[config.mk]
export PLATFORM = asap7
export DESIGN_NAME = serial_reg_master_flat
export DESIGN_NICKNAME = d
export VERILOG_FILES = /design/src/rtl/serial_reg_master_if.sv /design/src/rtl/serial_reg_master.sv /design/src/flat_wrapper.sv
export SDC_FILE = /design/constraint.sdc
export NUM_CORES = 1
export LEC_CHECK = 0
export BUFFER_PORTS_ARGS = -buffer_cell BUFx2_ASAP7_75t_R
export CELL_PAD_IN_SITES_DETAIL_PLACEMENT = 1
export CELL_PAD_IN_SITES_GLOBAL_PLACEMENT = 2
export CORE_AREA = 1 1 11.1 13.3
export CORNER = WC
export CTS_BUF_LIST = BUFx2_ASAP7_75t_R BUFx4_ASAP7_75t_R BUFx8_ASAP7_75t_R
export CTS_CLUSTER_DIAMETER = 8
export CTS_CLUSTER_SIZE = 8
export DETAILED_ROUTE_END_ITERATION = 8
export DIE_AREA = 0 0 12.1 14.3
export PLACE_DENSITY = 0.63
export SYNTH_ARGS = -nofsm -noshare
export SYNTH_HDL_FRONTEND = slang
export SYNTH_SLANG_ARGS = --single-unit
[constraint.sdc]
# times in ps, capacitances in fF
create_clock -name CLK -period 510 [get_ports CLK]
set_input_delay 51 -clock CLK [delete_from_list [all_inputs] [get_ports CLK]]
set_output_delay 51 -clock CLK [all_outputs]
set_load 0.5 [all_outputs]
[src/rtl/serial_reg_master_if.sv]
// Request/response handshake between the control-side requester and serial_reg_master.
// Serial pins to the regfile stay plain ports on the master itself.
`timescale 1ns/1ps
interface serial_reg_master_if;
   logic       REQ_VALID;
   logic       REQ_READY;
   logic       REQ_WRITE;
   logic [7:0] REQ_ADDR;
   logic [7:0] REQ_WDATA;
   logic       RSP_VALID;
   logic [7:0] RSP_RDATA;
   logic       WR_ERR;

   modport master (
      output REQ_VALID, REQ_WRITE, REQ_ADDR, REQ_WDATA,
      input  REQ_READY, RSP_VALID, RSP_RDATA, WR_ERR
   );

   modport slave (
      input  REQ_VALID, REQ_WRITE, REQ_ADDR, REQ_WDATA,
      output REQ_READY, RSP_VALID, RSP_RDATA, WR_ERR
   );
endinterface

[src/rtl/serial_reg_master.sv]
// Parallel-request to serial-frame bridge for the serial register file (strobe, 8 addr, 8 data, MSB first).
// Define SRM_WR_VERIFY_EN to read back every write and flag mismatches on WR_ERR.
//
// state     | meaning
// IDLE      | REQ_READY high, waiting for a request
// STRB      | one-cycle WR_EN or RD_EN strobe
// ADDR      | shifting out address bits 7..0
// DATA      | shifting out write data, or capturing read data from SER_DIN
// RESP      | RSP_VALID pulse, back to IDLE next cycle
// VRFY_STRB | read strobe of the readback frame (verify build only)
// VRFY_ADDR | readback address bits 7..0 (verify build only)
// VRFY_DATA | capturing readback data (verify build only)
`timescale 1ns/1ps
module serial_reg_master #(
   parameter int ADDR_WIDTH = 8,
   parameter int DATA_WIDTH = 8
) (
   input  logic               CLK,
   input  logic               RSTN,
   serial_reg_master_if.slave bus,
   output logic               WR_EN,
   output logic               RD_EN,
   output logic               SER_DOUT,
   input  logic               SER_DIN
);

   typedef enum logic [2:0] {
      IDLE,
      STRB,
      ADDR,
      DATA,
      RESP
`ifdef SRM_WR_VERIFY_EN
      , VRFY_STRB,
      VRFY_ADDR,
      VRFY_DATA
`endif
   } state_t;

   state_t                  state_q;
   logic [2:0]              cnt_q;
   logic                    wr_q;
   logic [ADDR_WIDTH-1:0]   addr_q;
   logic [DATA_WIDTH-1:0]   wdata_q;
   logic [DATA_WIDTH-1:0]   cap_q;
   logic                    ready_q;
   logic                    wr_en_q;
   logic                    rd_en_q;
   logic                    dout_q;
   logic                    rsp_valid_q;
   logic [DATA_WIDTH-1:0]   rsp_rdata_q;
`ifdef SRM_WR_VERIFY_EN
   logic                    wr_err_q;
`endif

   always_ff @(posedge CLK or negedge RSTN) begin
      if (!RSTN) begin
         state_q     <= IDLE;
         cnt_q       <= 3'd0;
         wr_q        <= 1'b0;
         addr_q      <= '0;
         wdata_q     <= '0;
         cap_q       <= '0;
         ready_q     <= 1'b0;
         wr_en_q     <= 1'b0;
         rd_en_q     <= 1'b0;
         dout_q      <= 1'b0;
         rsp_valid_q <= 1'b0;
         rsp_rdata_q <= '0;
`ifdef SRM_WR_VERIFY_EN
         wr_err_q    <= 1'b0;
`endif
      end else begin
         wr_en_q     <= 1'b0;
         rd_en_q     <= 1'b0;
         rsp_valid_q <= 1'b0;
         case (state_q)
            IDLE: begin
               ready_q <= 1'b1;
               if (bus.REQ_VALID && ready_q) begin
                  ready_q <= 1'b0;
                  wr_q    <= bus.REQ_WRITE;
                  addr_q  <= bus.REQ_ADDR;
                  wdata_q <= bus.REQ_WDATA;
                  wr_en_q <= bus.REQ_WRITE;
                  rd_en_q <= ~bus.REQ_WRITE;
                  state_q <= STRB;
               end
            end
            STRB: begin
               dout_q  <= addr_q[ADDR_WIDTH-1];
               cnt_q   <= 3'd7;
               state_q <= ADDR;
            end
            ADDR: begin
               if (cnt_q == 3'd0) begin
                  dout_q  <= wr_q & wdata_q[DATA_WIDTH-1];
                  cnt_q   <= 3'd7;
                  state_q <= DATA;
               end else begin
                  dout_q <= addr_q[cnt_q - 3'd1];
                  cnt_q  <= cnt_q - 3'd1;
               end
            end
            DATA: begin
               cap_q <= {cap_q[DATA_WIDTH-2:0], SER_DIN};
               if (cnt_q == 3'd0) begin
                  dout_q <= 1'b0;
`ifdef SRM_WR_VERIFY_EN
                  // Writes chain straight into a readback frame of the same address.
                  if (wr_q) begin
                     rd_en_q <= 1'b1;
                     state_q <= VRFY_STRB;
                  end else begin
                     rsp_valid_q <= 1'b1;
                     rsp_rdata_q <= {cap_q[DATA_WIDTH-2:0], SER_DIN};
                     wr_err_q    <= 1'b0;
                     state_q     <= RESP;
                  end
`else
                  rsp_valid_q <= 1'b1;
                  rsp_rdata_q <= wr_q ? {DATA_WIDTH{1'b0}} : {cap_q[DATA_WIDTH-2:0], SER_DIN};
                  state_q     <= RESP;
`endif
               end else begin
                  dout_q <= wr_q & wdata_q[cnt_q - 3'd1];
                  cnt_q  <= cnt_q - 3'd1;
               end
            end
            RESP: begin
               ready_q <= 1'b1;
               state_q <= IDLE;
            end
`ifdef SRM_WR_VERIFY_EN
            VRFY_STRB: begin
               dout_q  <= addr_q[ADDR_WIDTH-1];
               cnt_q   <= 3'd7;
               state_q <= VRFY_ADDR;
            end
            VRFY_ADDR: begin
               if (cnt_q == 3'd0) begin
                  dout_q  <= 1'b0;
                  cnt_q   <= 3'd7;
                  state_q <= VRFY_DATA;
               end else begin
                  dout_q <= addr_q[cnt_q - 3'd1];
                  cnt_q  <= cnt_q - 3'd1;
               end
            end
            VRFY_DATA: begin
               cap_q <= {cap_q[DATA_WIDTH-2:0], SER_DIN};
               if (cnt_q == 3'd0) begin
                  rsp_valid_q <= 1'b1;
                  rsp_rdata_q <= {cap_q[DATA_WIDTH-2:0], SER_DIN};
                  wr_err_q    <= ({cap_q[DATA_WIDTH-2:0], SER_DIN} != wdata_q);
                  state_q     <= RESP;
               end else begin
                  cnt_q <= cnt_q - 3'd1;
               end
            end
`endif
            default: begin
               ready_q <= 1'b0;
               dout_q  <= 1'b0;
               state_q <= IDLE;
            end
         endcase
      end
   end

   assign bus.REQ_READY = ready_q;
   assign bus.RSP_VALID = rsp_valid_q;
   assign bus.RSP_RDATA = rsp_rdata_q;
`ifdef SRM_WR_VERIFY_EN
   assign bus.WR_ERR    = wr_err_q;
`else
   assign bus.WR_ERR    = 1'b0;
`endif
   assign WR_EN    = wr_en_q;
   assign RD_EN    = rd_en_q;
   assign SER_DOUT = dout_q;

endmodule

[src/flat_wrapper.sv]
// flat-port wrapper written by rule: the top's interface ports become plain ports
module serial_reg_master_flat 
#(
   parameter int ADDR_WIDTH = 8,
   parameter int DATA_WIDTH = 8
)
  (CLK, RSTN, WR_EN, RD_EN, SER_DOUT, SER_DIN, bus_REQ_VALID, bus_REQ_WRITE, bus_REQ_ADDR, bus_REQ_WDATA, bus_REQ_READY, bus_RSP_VALID, bus_RSP_RDATA, bus_WR_ERR);
  serial_reg_master_if bus_i ();
  input  logic CLK;
  input  logic RSTN;
  output logic WR_EN;
  output logic RD_EN;
  output logic SER_DOUT;
  input  logic SER_DIN;
  input wire logic [$bits(bus_i.REQ_VALID)-1:0] bus_REQ_VALID;
  input wire logic [$bits(bus_i.REQ_WRITE)-1:0] bus_REQ_WRITE;
  input wire logic [$bits(bus_i.REQ_ADDR)-1:0] bus_REQ_ADDR;
  input wire logic [$bits(bus_i.REQ_WDATA)-1:0] bus_REQ_WDATA;
  output wire logic [$bits(bus_i.REQ_READY)-1:0] bus_REQ_READY;
  output wire logic [$bits(bus_i.RSP_VALID)-1:0] bus_RSP_VALID;
  output wire logic [$bits(bus_i.RSP_RDATA)-1:0] bus_RSP_RDATA;
  output wire logic [$bits(bus_i.WR_ERR)-1:0] bus_WR_ERR;
  assign bus_i.REQ_VALID = bus_REQ_VALID;
  assign bus_i.REQ_WRITE = bus_REQ_WRITE;
  assign bus_i.REQ_ADDR = bus_REQ_ADDR;
  assign bus_i.REQ_WDATA = bus_REQ_WDATA;
  assign bus_REQ_READY = bus_i.REQ_READY;
  assign bus_RSP_VALID = bus_i.RSP_VALID;
  assign bus_RSP_RDATA = bus_i.RSP_RDATA;
  assign bus_WR_ERR = bus_i.WR_ERR;
  serial_reg_master #(.ADDR_WIDTH(ADDR_WIDTH), .DATA_WIDTH(DATA_WIDTH)) u_core (.CLK(CLK), .RSTN(RSTN), .bus(bus_i), .WR_EN(WR_EN), .RD_EN(RD_EN), .SER_DOUT(SER_DOUT), .SER_DIN(SER_DIN));
endmodule
==> results of run 1 <==
==> metrics by stage <==
| step | total power, mW | instances | area (um^2) |
|---|---|---|---|
| after floorplan | 0.289 | 240 | 31.8 |
| after global routing | 0.380 | 382 | 38.4 |
| final | 0.362 | 382 | 38.4 |
| after global placement | 0.316 | 357 | 36.2 |
| after CTS | 0.367 | 382 | 38.4 |
| after detailed placement | 0.316 | 357 | 36.2 |
==> cells in the mapped netlist (2+ instances only) <==
cell	instances	area, um^2
AO32x1_ASAP7_75t_R	2	0.233
BUFx3_ASAP7_75t_R	6	0.525
DFFASRHQNx1_ASAP7_75t_R	43	16.3
OR3x1_ASAP7_75t_R	7	0.612
INVx1_ASAP7_75t_R	24	1.05
OA21x2_ASAP7_75t_R	7	0.714
AND2x2_ASAP7_75t_R	12	1.05
OR2x2_ASAP7_75t_R	2	0.175
OA211x2_ASAP7_75t_R	2	0.233
AO21x1_ASAP7_75t_R	29	2.54
AND3x1_ASAP7_75t_R	6	0.525
OR4x1_ASAP7_75t_R	3	0.306
BUFx6f_ASAP7_75t_R	2	0.292
NAND2x1_ASAP7_75t_R	7	0.612
NOR2x1_ASAP7_75t_R	19	1.66
AOI21x1_ASAP7_75t_R	8	0.933
OAI22x1_ASAP7_75t_R	6	0.875
BUFx2_ASAP7_75t_R	4	0.292
==> path summary, 6_finish.rpt <==
kind	to	slack, ps	startpoint
min in group CLK	u_core.wdata_q[4]$_DFFE_PN0P_	21	bus_REQ_WDATA[4]
max in group asynchronous	u_core.SER_DOUT$_DFFE_PN0N_	350	RSTN
hold reg to reg	u_core.bus.RSP_RDATA[3]$_DFFE_PN0P_	82	u_core.bus.RSP_RDATA[3]$_DFFE_PN0P_
setup / recovery	u_core.wr_q$_DFFE_PN0P_	80	u_core.state_q[1]$_DFFE_PN0P_
setup reg to reg	u_core.wr_q$_DFFE_PN0P_	80	u_core.state_q[1]$_DFFE_PN0P_
hold / removal	u_core.bus.RSP_VALID$_DFF_PN0_	12	RSTN
==> power groups by stage <==
stage	Combinational (mW)	Sequential, mW	Clock [mW]
3_3_place_gp	0.152	0.164	0
2_1_floorplan	0.136	0.153	0
4_1_cts	0.155	0.161	0.0514
6_report	0.153	0.160	0.0495
3_5_place_dp	0.153	0.163	0
5_1_grt	0.163	0.164	0.0535
==> kinds of logic after synthesis <==
group,count (synthesis)
and+or+nand+nor,59
DFF,43
other,2
AOI/OAI and AO/OA,57
buffers and inverters,37
==> critical path: stages (launching register included) <==
cell                     delay [ps]
DFFASRHQNx1_ASAP7_75t_R         126
NAND2x1_ASAP7_75t_R              44
INVx1_ASAP7_75t_R                27
AND4x1_ASAP7_75t_R               47
BUFx5_ASAP7_75t_R                64
AND2x2_ASAP7_75t_R               52
OR2x2_ASAP7_75t_R                29
==> layer usage <==
metal  vias to the layer above  global-route usage [%]  share of wire, %
M1                         789                       -                 -
M2                        1099                    8.65                39
M3                          49                    9.43                53
M4                          19                    1.72               4.9
M5                           0                    1.45               2.7
M6                           0                       0                 0
M7                           -                       0                 0
==> cells in the final DEF, fill, tap and decap left out, types with 2 or more instances in the layout <==
master	netlist	layout
BUFx2_ASAP7_75t_R	4	56
DFFASRHQNx1_ASAP7_75t_R	43	43
TIEHIx1_ASAP7_75t_R	1	43
AO21x1_ASAP7_75t_R	29	29
INVx1_ASAP7_75t_R	24	24
NOR2x1_ASAP7_75t_R	19	19
AND2x2_ASAP7_75t_R	12	12
AOI21x1_ASAP7_75t_R	8	8
NAND2x1_ASAP7_75t_R	7	7
OA21x2_ASAP7_75t_R	7	7
OR3x1_ASAP7_75t_R	7	7
AND3x1_ASAP7_75t_R	6	6
OAI22x1_ASAP7_75t_R	6	6
BUFx4_ASAP7_75t_R	0	5
OR4x1_ASAP7_75t_R	3	3
OR2x2_ASAP7_75t_R	2	2
AO32x1_ASAP7_75t_R	2	2
OA211x2_ASAP7_75t_R	2	2
BUFx8_ASAP7_75t_R	0	2
==> registers in the layout, indices dropped and copies added, names as in the netlist, 3 cells and up <==
name,count
u_core.bus.RSP_RDATA,8
u_core.cap_q,7
u_core.cnt_q,3
u_core.wdata_q,8
u_core.state_q,3
u_core.addr_q,8
==> final cells by class <==
| type | count | area (um^2) |
|---|---|---|
| clock buffers | 8 | 0.933 |
| fillers | 686 | 83.7 |
| inverters | 25 | 1.12 |
| multi-input cells | 116 | 11.3 |
| flip-flops and latches | 43 | 16.3 |
| well taps | 90 | 2.62 |
| tie cells | 44 | 1.92 |
| repair buffers | 56 | 4.13 |
==> results summary, run 1 <==
The clock root buffer is BUFx4_ASAP7_75t_R. The peak supply drop is 1.93 mV. For this design the total switching power over the nets is 126 uW.

The wire length of the first global-routing pass came out at 966 um. The number of buffers inserted by post-CTS setup repair came out at 0. The achievable clock frequency came out at 2330 MHz. The worst setup path is of the reg -> reg kind. TritonCTS built the clock tree. The number of clock buffers inserted by TritonCTS is 5. The average cell area after synthesis came out at 0.151 um^2. Counting I/O delays and the setup requirement, the final critical path takes around 430 ps. Buffers inserted to repair hold after CTS numbered 17.

The detailed-route vias per instance is 5.12. The flow ran to the end, and the final reports show no timing, DRC or antenna violations. Of all flip-flops after synthesis, the portion carrying an async set or reset was 100%. After detailed routing, the wire length on M2 is 232 um. The main combinational cell family by area after synthesis is compound AO/OA/AOI/OAI gates. The final number of setup-violating endpoints came out at 0.

In this run, post-CTS repair resized a total of 0 instances. Of the total power, the share spent switching nets is 34.7%. Synthesis instantiated 27 different standard cells from the library. Cells fill 31.4% of the core in the end. The longest clock path from root to sink contains 2 buffers.

The clock insertion delay at the later pin of the skew report is about 82 ps. The via total after detailed routing is 1956. The max-cap check violation count is 0.

The final sum of negative setup slack is 0 ps. The number of remaining DRC errors came out at 0. The initial utilization of the core area, before any placement, comes to 24.5%. After clock tree synthesis, the clock-pin slew on the worst setup and hold paths is 38 ps. The final worst slack came out at 80.3 ps.

The xor/xnor share of the synthesized area came out at 0%. The wire length per cell after detailed routing is roughly 1.5 um. The first detailed-routing pass ran for 3 iterations.

The standby leakage power is ~330 nW. The adder-cell area share of the yosys netlist is 0%. The core region is between 100 and 150 um^2.

Sequential cells were found to cover 54.4% of the synthesized design area. In this run the tightest slew margin relative to its limit is between 20% and 30%. The number of clock sinks is 43.

Along the worst path, the maximum fanout reaches 35. The floorplan has 45 rows. Timing analysis after detailed placement gives a worst setup slack of approximately 91 ps.

The share of the clock period used by the worst path came out at 84.3%. The maximum number of pins on one net before global-route repair is 38. The total inserted antenna cells came out at 0. The final worst clock skew is around 5.6 ps.

The total length of routed M4 wires is 29 um. For the worst flop-to-flop path, the logic depth is 6. The number of nets in the final layout is 312. The count of pins over their slew limit came out at 0. Detailed placement finished with a half-perimeter wire length of ~450 um. The worst setup path is captured at a register. The via count of the first global-routing pass is around 2100. The remaining antenna violation count is 0. The ratio of cells with drive above 1 in the final layout came out at a little under a third.

The cell area that synthesis handed to floorplanning was between 20 and 30 um^2. The total routed wirelength came out at 589 um. The data required time at the worst endpoint came out at between 500 and 600 ps.

The combinational share of power is roughly 42%. The routed wire length on M3 came out at 311 um. In this run, the number of DRC markers left after iteration 0 of detailed routing was 58.

Pin placement for this block handled 35 I/O pins. The clock share of power came out at between 10% and 20%. The width of the chip is 12.1 um.

The worst setup path is launched from a register. The layout overhead on the synthesized area is 28.1%. For the worst setup path, the data arrival time is 489 ps. In this run the vertical extent of the chip is 14.3 um. The most used flip-flop cell after synthesis is DFFASRHQNx1_ASAP7_75t_R. The H-tree was split into 2 levels. For the pin with the worst max-slew slack, the measured transition is 248 ps.

The min-delay analysis places its worst path in the category in -> async. In this run the power density over the cells is 9440 nW/um^2. Synthesis produced a netlist whose cell count is 198. The sequential share of power came out at 44.2%. The count of final hold-check violations is 0.

The worst hold margin is 12.3 ps. For this run, the total global-route usage over all layers was measured as 4.39%. After global routing the overflow that remains totals 0. The synthesis warning total came out at 1. The die area is about 170 um^2.

The total of flip-flops plus latches after synthesis came out at 43. The simple-gate area share of the yosys netlist is 17.8%. Setup repair after global routing left no endpoint under its margin.

The number of buffers added on ports is 33. The share of the synthesized area in compound gates (AO/OA/AOI/OAI) is 20.0%. The weighted congestion reported at the end of routability-driven placement is 0.510. Internal power comes to approximately 240 uW.
Power figures use the tool's default switching activity.
==> run 2, diff against run 1 <==
Settings changed: ABC_AREA set to 1, CORE_AREA 1 1 11.1 13.3 to 1 1 11.5 13.8, DIE_AREA 0 0 12.1 14.3 to 0 0 12.5 14.8, PLACE_DENSITY 0.63 to 0.64.
Clock period 510 ps to 377 ps, I/O delays scaled along.
==> results summary, run 2 <==
The number of clock buffers inserted by TritonCTS is 5 (unchanged). The placed cell area is 38.3 um^2 (was 36.2 um^2). The cell with the most instances after synthesis is DFFASRHQNx1_ASAP7_75t_R (unchanged). The vertical extent of the die is 14.8 um (was 14.3 um). Largest cells by area after synthesis: DFFASRHQNx1_ASAP7_75t_R, NAND2x1_ASAP7_75t_R, OA21x2_ASAP7_75t_R (was DFFASRHQNx1_ASAP7_75t_R, AO21x1_ASAP7_75t_R, NOR2x1_ASAP7_75t_R). The total I/O pin count is 35 (unchanged). The post-synthesis cell type with the largest combined area is DFFASRHQNx1_ASAP7_75t_R (unchanged). The worst setup slack after placement is 16.3 ps (was 91.1 ps). The via total after detailed routing was 2123 (was 1956). Setup repair after global routing missed its margin: no (unchanged). Most numerous cell types in the synthesized netlist: DFFASRHQNx1_ASAP7_75t_R, INVx1_ASAP7_75t_R, NAND2x1_ASAP7_75t_R (was DFFASRHQNx1_ASAP7_75t_R, AO21x1_ASAP7_75t_R, INVx1_ASAP7_75t_R). The final sum of negative setup slack came out at 0 ps (unchanged). The placeable core region came out at 132 um^2 (was 122 um^2).

The count of placed standard cells including taps was 384 (was 357). The wire length per cell after detailed routing was 1.47 um (was 1.54 um). The width of the chip is 12.5 um (was 12.1 um). The share of the core filled with cells in the final layout came to 30.7% (was 31.4%). Run status: finished, final reports clean (unchanged).

The worst hold margin is 5.96 ps (was 12.3 ps). The number of buffers on the longest clock path came out at 2 (unchanged). The number of distinct library cells after synthesis came to 33 (was 27).

The remaining antenna violation count is 0 (unchanged). The share of synthesized flip-flops with an asynchronous set or reset is 100% (unchanged). The number of buffers inserted by post-CTS setup repair came to 0 (unchanged).

The synthesis warning total came to 1 (unchanged). The aggregate global-route resource usage came out at 4.41% (was 4.39%). The wire length of the first global-routing pass is 1.02 mm (was 966 um). The data required time at the worst endpoint is 434 ps (was 569 ps). The cell area after technology mapping is 32.0 um^2 (was 29.9 um^2). The clock tree from TritonCTS was done (unchanged).

The share of the clock period used by the worst path is 96.1% (was 84.3%). The post-route standard cell area excluding fillers came to 40.6 um^2 (was 38.4 um^2). The final worst slack came out at 14.8 ps (was 80.3 ps). The detailed router's first-iteration violation count is 15 (was 58). The standard-cell row count is 47 (was 45).

The average cell area after synthesis came to 0.146 um^2 (was 0.151 um^2). The critical path data arrival time is 419 ps (was 489 ps). The standby leakage power came out at 350 nW (was 335 nW).

The clock root buffer is BUFx4_ASAP7_75t_R (unchanged). The detailed-router iteration count before antenna repair was 2 (was 3). The type of element capturing the critical path is a register (unchanged). The number of levels the H-tree was split into is 2 (unchanged). Most used cells in the layout excluding fill and tap cells: BUFx2_ASAP7_75t_R, DFFASRHQNx1_ASAP7_75t_R, TIEHIx1_ASAP7_75t_R, INVx1_ASAP7_75t_R, NAND2x1_ASAP7_75t_R (was BUFx2_ASAP7_75t_R, DFFASRHQNx1_ASAP7_75t_R, TIEHIx1_ASAP7_75t_R, AO21x1_ASAP7_75t_R, INVx1_ASAP7_75t_R).

The most frequent standard cell in the layout excluding fill and tap cells is BUFx2_ASAP7_75t_R (unchanged). The detailed-route vias per instance is 5.13 (was 5.12). The count of placed standard cells in the final layout, fillers left out is 414 (was 382). The final worst clock skew was 5.52 ps (was 5.61 ps). The total of flip-flops plus latches after synthesis is 43 (unchanged). The relative slew slack came out at 64.6% (was 22.4%). The total routed wirelength is 608 um (was 589 um). The total global routing overflow came out at 0 (unchanged). The number of clock sinks came out at 43 (unchanged). The number of standard cells after synthesis came out at 220 (was 198). The number of remaining DRC errors is 0 (unchanged). The time the final worst path needs with I/O delays and setup came out at 362 ps (was 430 ps). The classification of the worst-slack hold path is in -> async (unchanged). The die area is 185 um^2 (was 173 um^2).

The ratio of cells with drive above 1 in the final layout is 35.6% (was 31.2%). The via count of the first global-routing pass came out at 2197 (was 2066). The initial cell density of the core came to 24.2% (was 24.5%). The fill cell total of the finished layout was 785 (was 686). The placed wire-length estimate after detailed placement came out at 457 um (was 453 um). The clock insertion delay at the later pin of the skew report came out at 83 ps (was 82 ps).

The number of nets in the final layout came out at 340 (was 312). The maximum number of pins on one net before global-route repair is 28 (was 38). The max-cap check violation count is 0 (unchanged). The power density of the placed cells is 13200 nW/um^2 (was 9440 nW/um^2). The slew of the pin with the lowest slew margin was 113 ps (was 248 ps). The count of final hold-check violations came out at 0 (unchanged). The largest driver fanout on the critical path came to 10 (was 35).

The critical path class is reg -> reg (unchanged). The final number of setup-violating endpoints came out at 0 (unchanged). The number of buffers added on ports is 33 (unchanged). The weighted congestion reported at the end of routability-driven placement came to 0.518 (was 0.510). The peak supply drop is 2.64 mV (was 1.93 mV).

The clock transition at the registers of the reported paths is 38 ps (about the same). The share of synthesized area occupied by flip-flops and latches was 50.9% (was 54.4%). The total inserted antenna cells is 0 (unchanged). The startpoint class of the critical path is a register (unchanged). The top-area cell type share of the netlist area is 50.9% (was 54.4%). The most used flip-flop cell after synthesis was DFFASRHQNx1_ASAP7_75t_R (unchanged). The count of pins over their slew limit came to 0 (unchanged). The achievable clock frequency was 2760 MHz (was 2330 MHz). The total power is 536 uW (was 362 uW). The layout overhead on the synthesized area came to 26.8% (was 28.1%).
## run 2: cell count changes in the layout (fill, tap and decap cells not counted), moves of 9 or more
cell	change
AND2x2_ASAP7_75t_R	-9
NAND2x1_ASAP7_75t_R	+23
NOR2x1_ASAP7_75t_R	-11
OA21x2_ASAP7_75t_R	+16
AO21x1_ASAP7_75t_R	-20
INVx1_ASAP7_75t_R	+12
## run 2: cell type report
type                    count  area (um^2)  area share, %
flip-flops and latches     43         16.3           40.1
clock inverters             2        0.146          0.359
inverters                  41         1.94           4.77
tie cells                  44         1.92           4.74
well taps                  94         2.74           6.75
clock buffers               6        0.583           1.44
repair buffers             68         5.21           12.8
multi-input cells         116         11.8           29.0
## run 2: where the power goes
group / switching [mW] / internal, mW
clock network: 0.0346 / 0.0224
logic: 0.137 / 0.139
registers: 0.0314 / 0.170
total: 0.203 / 0.332
## run 2: worst max-delay path: stages (launching register included)
cell                     delay (ps)
DFFASRHQNx1_ASAP7_75t_R         122
AND3x4_ASAP7_75t_R               66
NAND2x2_ASAP7_75t_R              18
BUFx2_ASAP7_75t_R                50
INVx5_ASAP7_75t_R                16
AND3x1_ASAP7_75t_R               35
AO21x2_ASAP7_75t_R               25
## run 2: cells by family (layout without fill, tap and decap cells)
logic type      count (synthesis)  count (layout)  share of synthesized area [%]
simple gates                   62              62                           18.7
buf+inv                        59             117                           12.1
compound gates                 53              53                           17.7
flops                          43              43                           50.9
other cells                     2              44                          0.273
xor+xnor                        1               1                          0.500
## run 2: timing repair
| item | in CTS | in global routing |
|---|---|---|
| endpoints found under the setup margin | 0 | 1 |
| endpoints found under the hold margin | 36 | 0 |
| gates resized for setup | 0 | 1 |
| hold buffers | 22 | 0 |
## run 2: worst paths after layout
kind | slack [ps] | end | start | cells past startpoint
max | 15 | u_core.bus.RSP_RDATA[7]$_DFFE_PN0P_ | u_core.state_q[2]$_DFFE_PN0P_ | 6
min | 6 | u_core.WR_EN$_DFF_PN0_ | RSTN | 3
max reg2reg | 15 | u_core.bus.RSP_RDATA[7]$_DFFE_PN0P_ | u_core.state_q[2]$_DFFE_PN0P_ | 6
min reg2reg | 99 | u_core.bus.RSP_RDATA[4]$_DFFE_PN0P_ | u_core.bus.RSP_RDATA[4]$_DFFE_PN0P_ | 2
max in group asynchronous | 330 | u_core.cap_q[1]$_DFFE_PN0P_ | RSTN | 3
min in group CLK | 10 | u_core.wdata_q[7]$_DFFE_PN0P_ | bus_REQ_WDATA[7] | 3
## run 2: layer usage
layer / global-route usage, % / vias to the layer above / part of all wire [%] / routed length (um)
M1: - / 843 / - / -
M2: 9.64 / 1197 / 42 / 255
M3: 8.70 / 58 / 49 / 297
M4: 1.22 / 25 / 4.3 / 26
M5: 2.01 / 0 / 4.8 / 29
M6: 0 / 0 / 0 / 0
M7: 0 / - / 0 / 0
==> run 3, diff against run 2 <==
Settings changed: PLACE_DENSITY 0.64 to 0.62.
Clock period 377 ps to 425 ps, I/O delays scaled along.
==> results summary, run 3 (same netlist as run 2, synthesis figures left out) <==
Run status: finished, final reports clean (unchanged). The power density of the placed cells came out at 11700 nW/um^2 (was 13200 nW/um^2). The weighted congestion reported at the end of routability-driven placement came out at 0.513 (was 0.518).

Setup repair after global routing missed its margin: no (unchanged). The wire length of the first global-routing pass is 1.01 mm (was 1.02 mm). The die area is 185 um^2 (unchanged). The clock root buffer is BUFx4_ASAP7_75t_R (unchanged). The number of buffers inserted by post-CTS setup repair is 0 (unchanged).

The standby leakage power came out at 341 nW (was 350 nW). The remaining antenna violation count came to 0 (unchanged). The final worst clock skew was 5.88 ps (was 5.52 ps). The maximum number of pins on one net before global-route repair is 36 (was 28). The vertical extent of the die is 14.8 um (unchanged). The number of buffers added on ports was 33 (unchanged). The data required time at the worst endpoint came out at 479 ps (was 434 ps). The standard-cell row count came out at 47 (unchanged). The relative slew slack came to 52.3% (was 64.6%). The number of clock sinks is 43 (unchanged). The peak supply drop came out at 2.10 mV (was 2.64 mV). The number of clock buffers inserted by TritonCTS is 5 (unchanged).

The total inserted antenna cells came out at 0 (unchanged). The critical path data arrival time is 437 ps (was 419 ps). The number of gates resized after CTS came out at 0 (unchanged). The detailed-route vias per instance came out at 5.21 (was 5.13).

The time the final worst path needs with I/O delays and setup came out at 383 ps (was 362 ps). The count of final hold-check violations came to 0 (unchanged). The via total after detailed routing is 2145 (was 2123). The critical path class was reg -> reg (unchanged). The aggregate global-route resource usage came to 4.36% (was 4.41%). The M4 track demand over resource in global routing came out at 1.26% (was 1.22%). The final number of setup-violating endpoints came out at 0 (unchanged). The global-route track usage on M3 is 8.53% (was 8.70%). The ratio of cells with drive above 1 in the final layout came to 34.9% (was 35.6%).

The startpoint class of the critical path is a register (unchanged). The placeable core region came out at 132 um^2 (unchanged). The wire length per cell after detailed routing was 1.48 um (was 1.47 um).

The clock tree from TritonCTS was done (unchanged). The final sum of negative setup slack came out at 0 ps (unchanged). The number of buffers on the longest clock path is 2 (unchanged). The layout overhead on the synthesized area is 25.8% (was 26.8%).

The number of remaining DRC errors came out at 0 (unchanged). The via count of the first global-routing pass is 2193 (was 2197). The achievable clock frequency was 2610 MHz (was 2760 MHz). The classification of the worst-slack hold path is in -> async (unchanged). The cts-stage hold buffer count is 22 (unchanged).

The clock transition at the registers of the reported paths came out at 39 ps (was 38 ps). The total power came out at 472 uW (was 536 uW). Most used cells in the layout excluding fill and tap cells: BUFx2_ASAP7_75t_R, DFFASRHQNx1_ASAP7_75t_R, TIEHIx1_ASAP7_75t_R, INVx1_ASAP7_75t_R, NAND2x1_ASAP7_75t_R (unchanged). The fraction of M2 tracks used by global routing came out at 9.55% (was 9.64%). The worst hold margin came out at 8.29 ps (was 5.96 ps). The count of pins over their slew limit is 0 (unchanged). The initial cell density of the core came out at 24.2% (unchanged). The share of the clock period used by the worst path is 90.1% (was 96.1%). The detailed-router iteration count before antenna repair is 2 (unchanged). The width of the chip came out at 12.5 um (unchanged). The detailed router's first-iteration violation count came out at 42 (was 15). The number of levels the H-tree was split into came to 2 (unchanged).

The slew of the pin with the lowest slew margin came out at 153 ps (was 113 ps). The total global routing overflow is 0 (unchanged). The total routed wirelength is 609 um (was 608 um).

The most frequent standard cell in the layout excluding fill and tap cells is BUFx2_ASAP7_75t_R (unchanged). The largest driver fanout on the critical path is 35 (was 10). The total I/O pin count was 35 (unchanged).

The max-cap check violation count came out at 0 (unchanged). The post-route standard cell area excluding fillers came out at 40.3 um^2 (was 40.6 um^2). The placed cell area came out at 38.0 um^2 (was 38.3 um^2).

The clock insertion delay at the later pin of the skew report came out at 82 ps (was 83 ps). The global routing's busiest layer is M2 (unchanged). The number of nets in the final layout is 338 (was 340). The placed wire-length estimate after detailed placement is 443 um (was 457 um). The type of element capturing the critical path is a register (unchanged).
## run 3: cell type report
class / instances / area (um^2)
Clock inverter: 2 / 0.146
Tap cell: 94 / 2.74
Inverter: 41 / 1.92
Tie cell: 44 / 1.92
Sequential cell: 43 / 16.3
Multi-Input combinational cell: 116 / 11.8
Fill cell: 768 / 91.9
Clock buffer: 6 / 0.583
Timing Repair Buffer: 66 / 4.90
## run 3: path summary, 6_finish.rpt
check                                                    start                             endpoint  slack [ps]  cells past startpoint
max in group asynchronous                                 RSTN         u_core.addr_q[2]$_DFFE_PN0P_         359                      3
min in group CLK                                 bus_REQ_WRITE               u_core.RD_EN$_DFF_PN0_          15                      4
hold / removal                                            RSTN       u_core.bus.RSP_VALID$_DFF_PN0_           8                      3
setup reg to reg                 u_core.state_q[2]$_DFFE_PN0P_         u_core.addr_q[2]$_DFFE_PN0P_          42                      6
setup / recovery                 u_core.state_q[2]$_DFFE_PN0P_         u_core.addr_q[2]$_DFFE_PN0P_          42                      6
hold reg to reg            u_core.bus.RSP_RDATA[6]$_DFFE_PN0P_  u_core.bus.RSP_RDATA[6]$_DFFE_PN0P_          99                      2
## run 3: where the power goes
group          total, mW  internal (mW)  leakage [nW]  switching [mW]
combinational      0.242          0.120           225           0.122
clock             0.0505         0.0199          11.3          0.0306
sequential         0.179          0.151           104          0.0281
total              0.472          0.291           341           0.180
## run 3: through the flow
| stage | instances | setup WS (ps) | utilization (%) |
|---|---|---|---|
| floorplan | 262 | 60.3 | - |
| global placement | 382 | 52.3 | 28.7 |
| detailed placement | 382 | 50.4 | 28.7 |
| CTS | 412 | 42.8 | 30.5 |
| global route | 412 | 30.0 | 30.5 |
| finish | 412 | 41.9 | 30.5 |
## run 3: metal layers
| layer | wire length [um] | vias to the layer above |
|---|---|---|
| M1 | - | 839 |
| M2 | 251 | 1193 |
| M3 | 288 | 89 |
| M4 | 36 | 24 |
| M5 | 33 | 0 |
| M6 | 0 | 0 |
| M7 | 0 | - |
## run 3: critical path, cell delays in order (launching register included)
cell	delay [ps]
DFFASRHQNx1_ASAP7_75t_R	108
BUFx2_ASAP7_75t_R	49
NAND2x1_ASAP7_75t_R	22
OR3x1_ASAP7_75t_R	52
BUFx6f_ASAP7_75t_R	50
NAND2x1_ASAP7_75t_R	29
OA21x2_ASAP7_75t_R	35
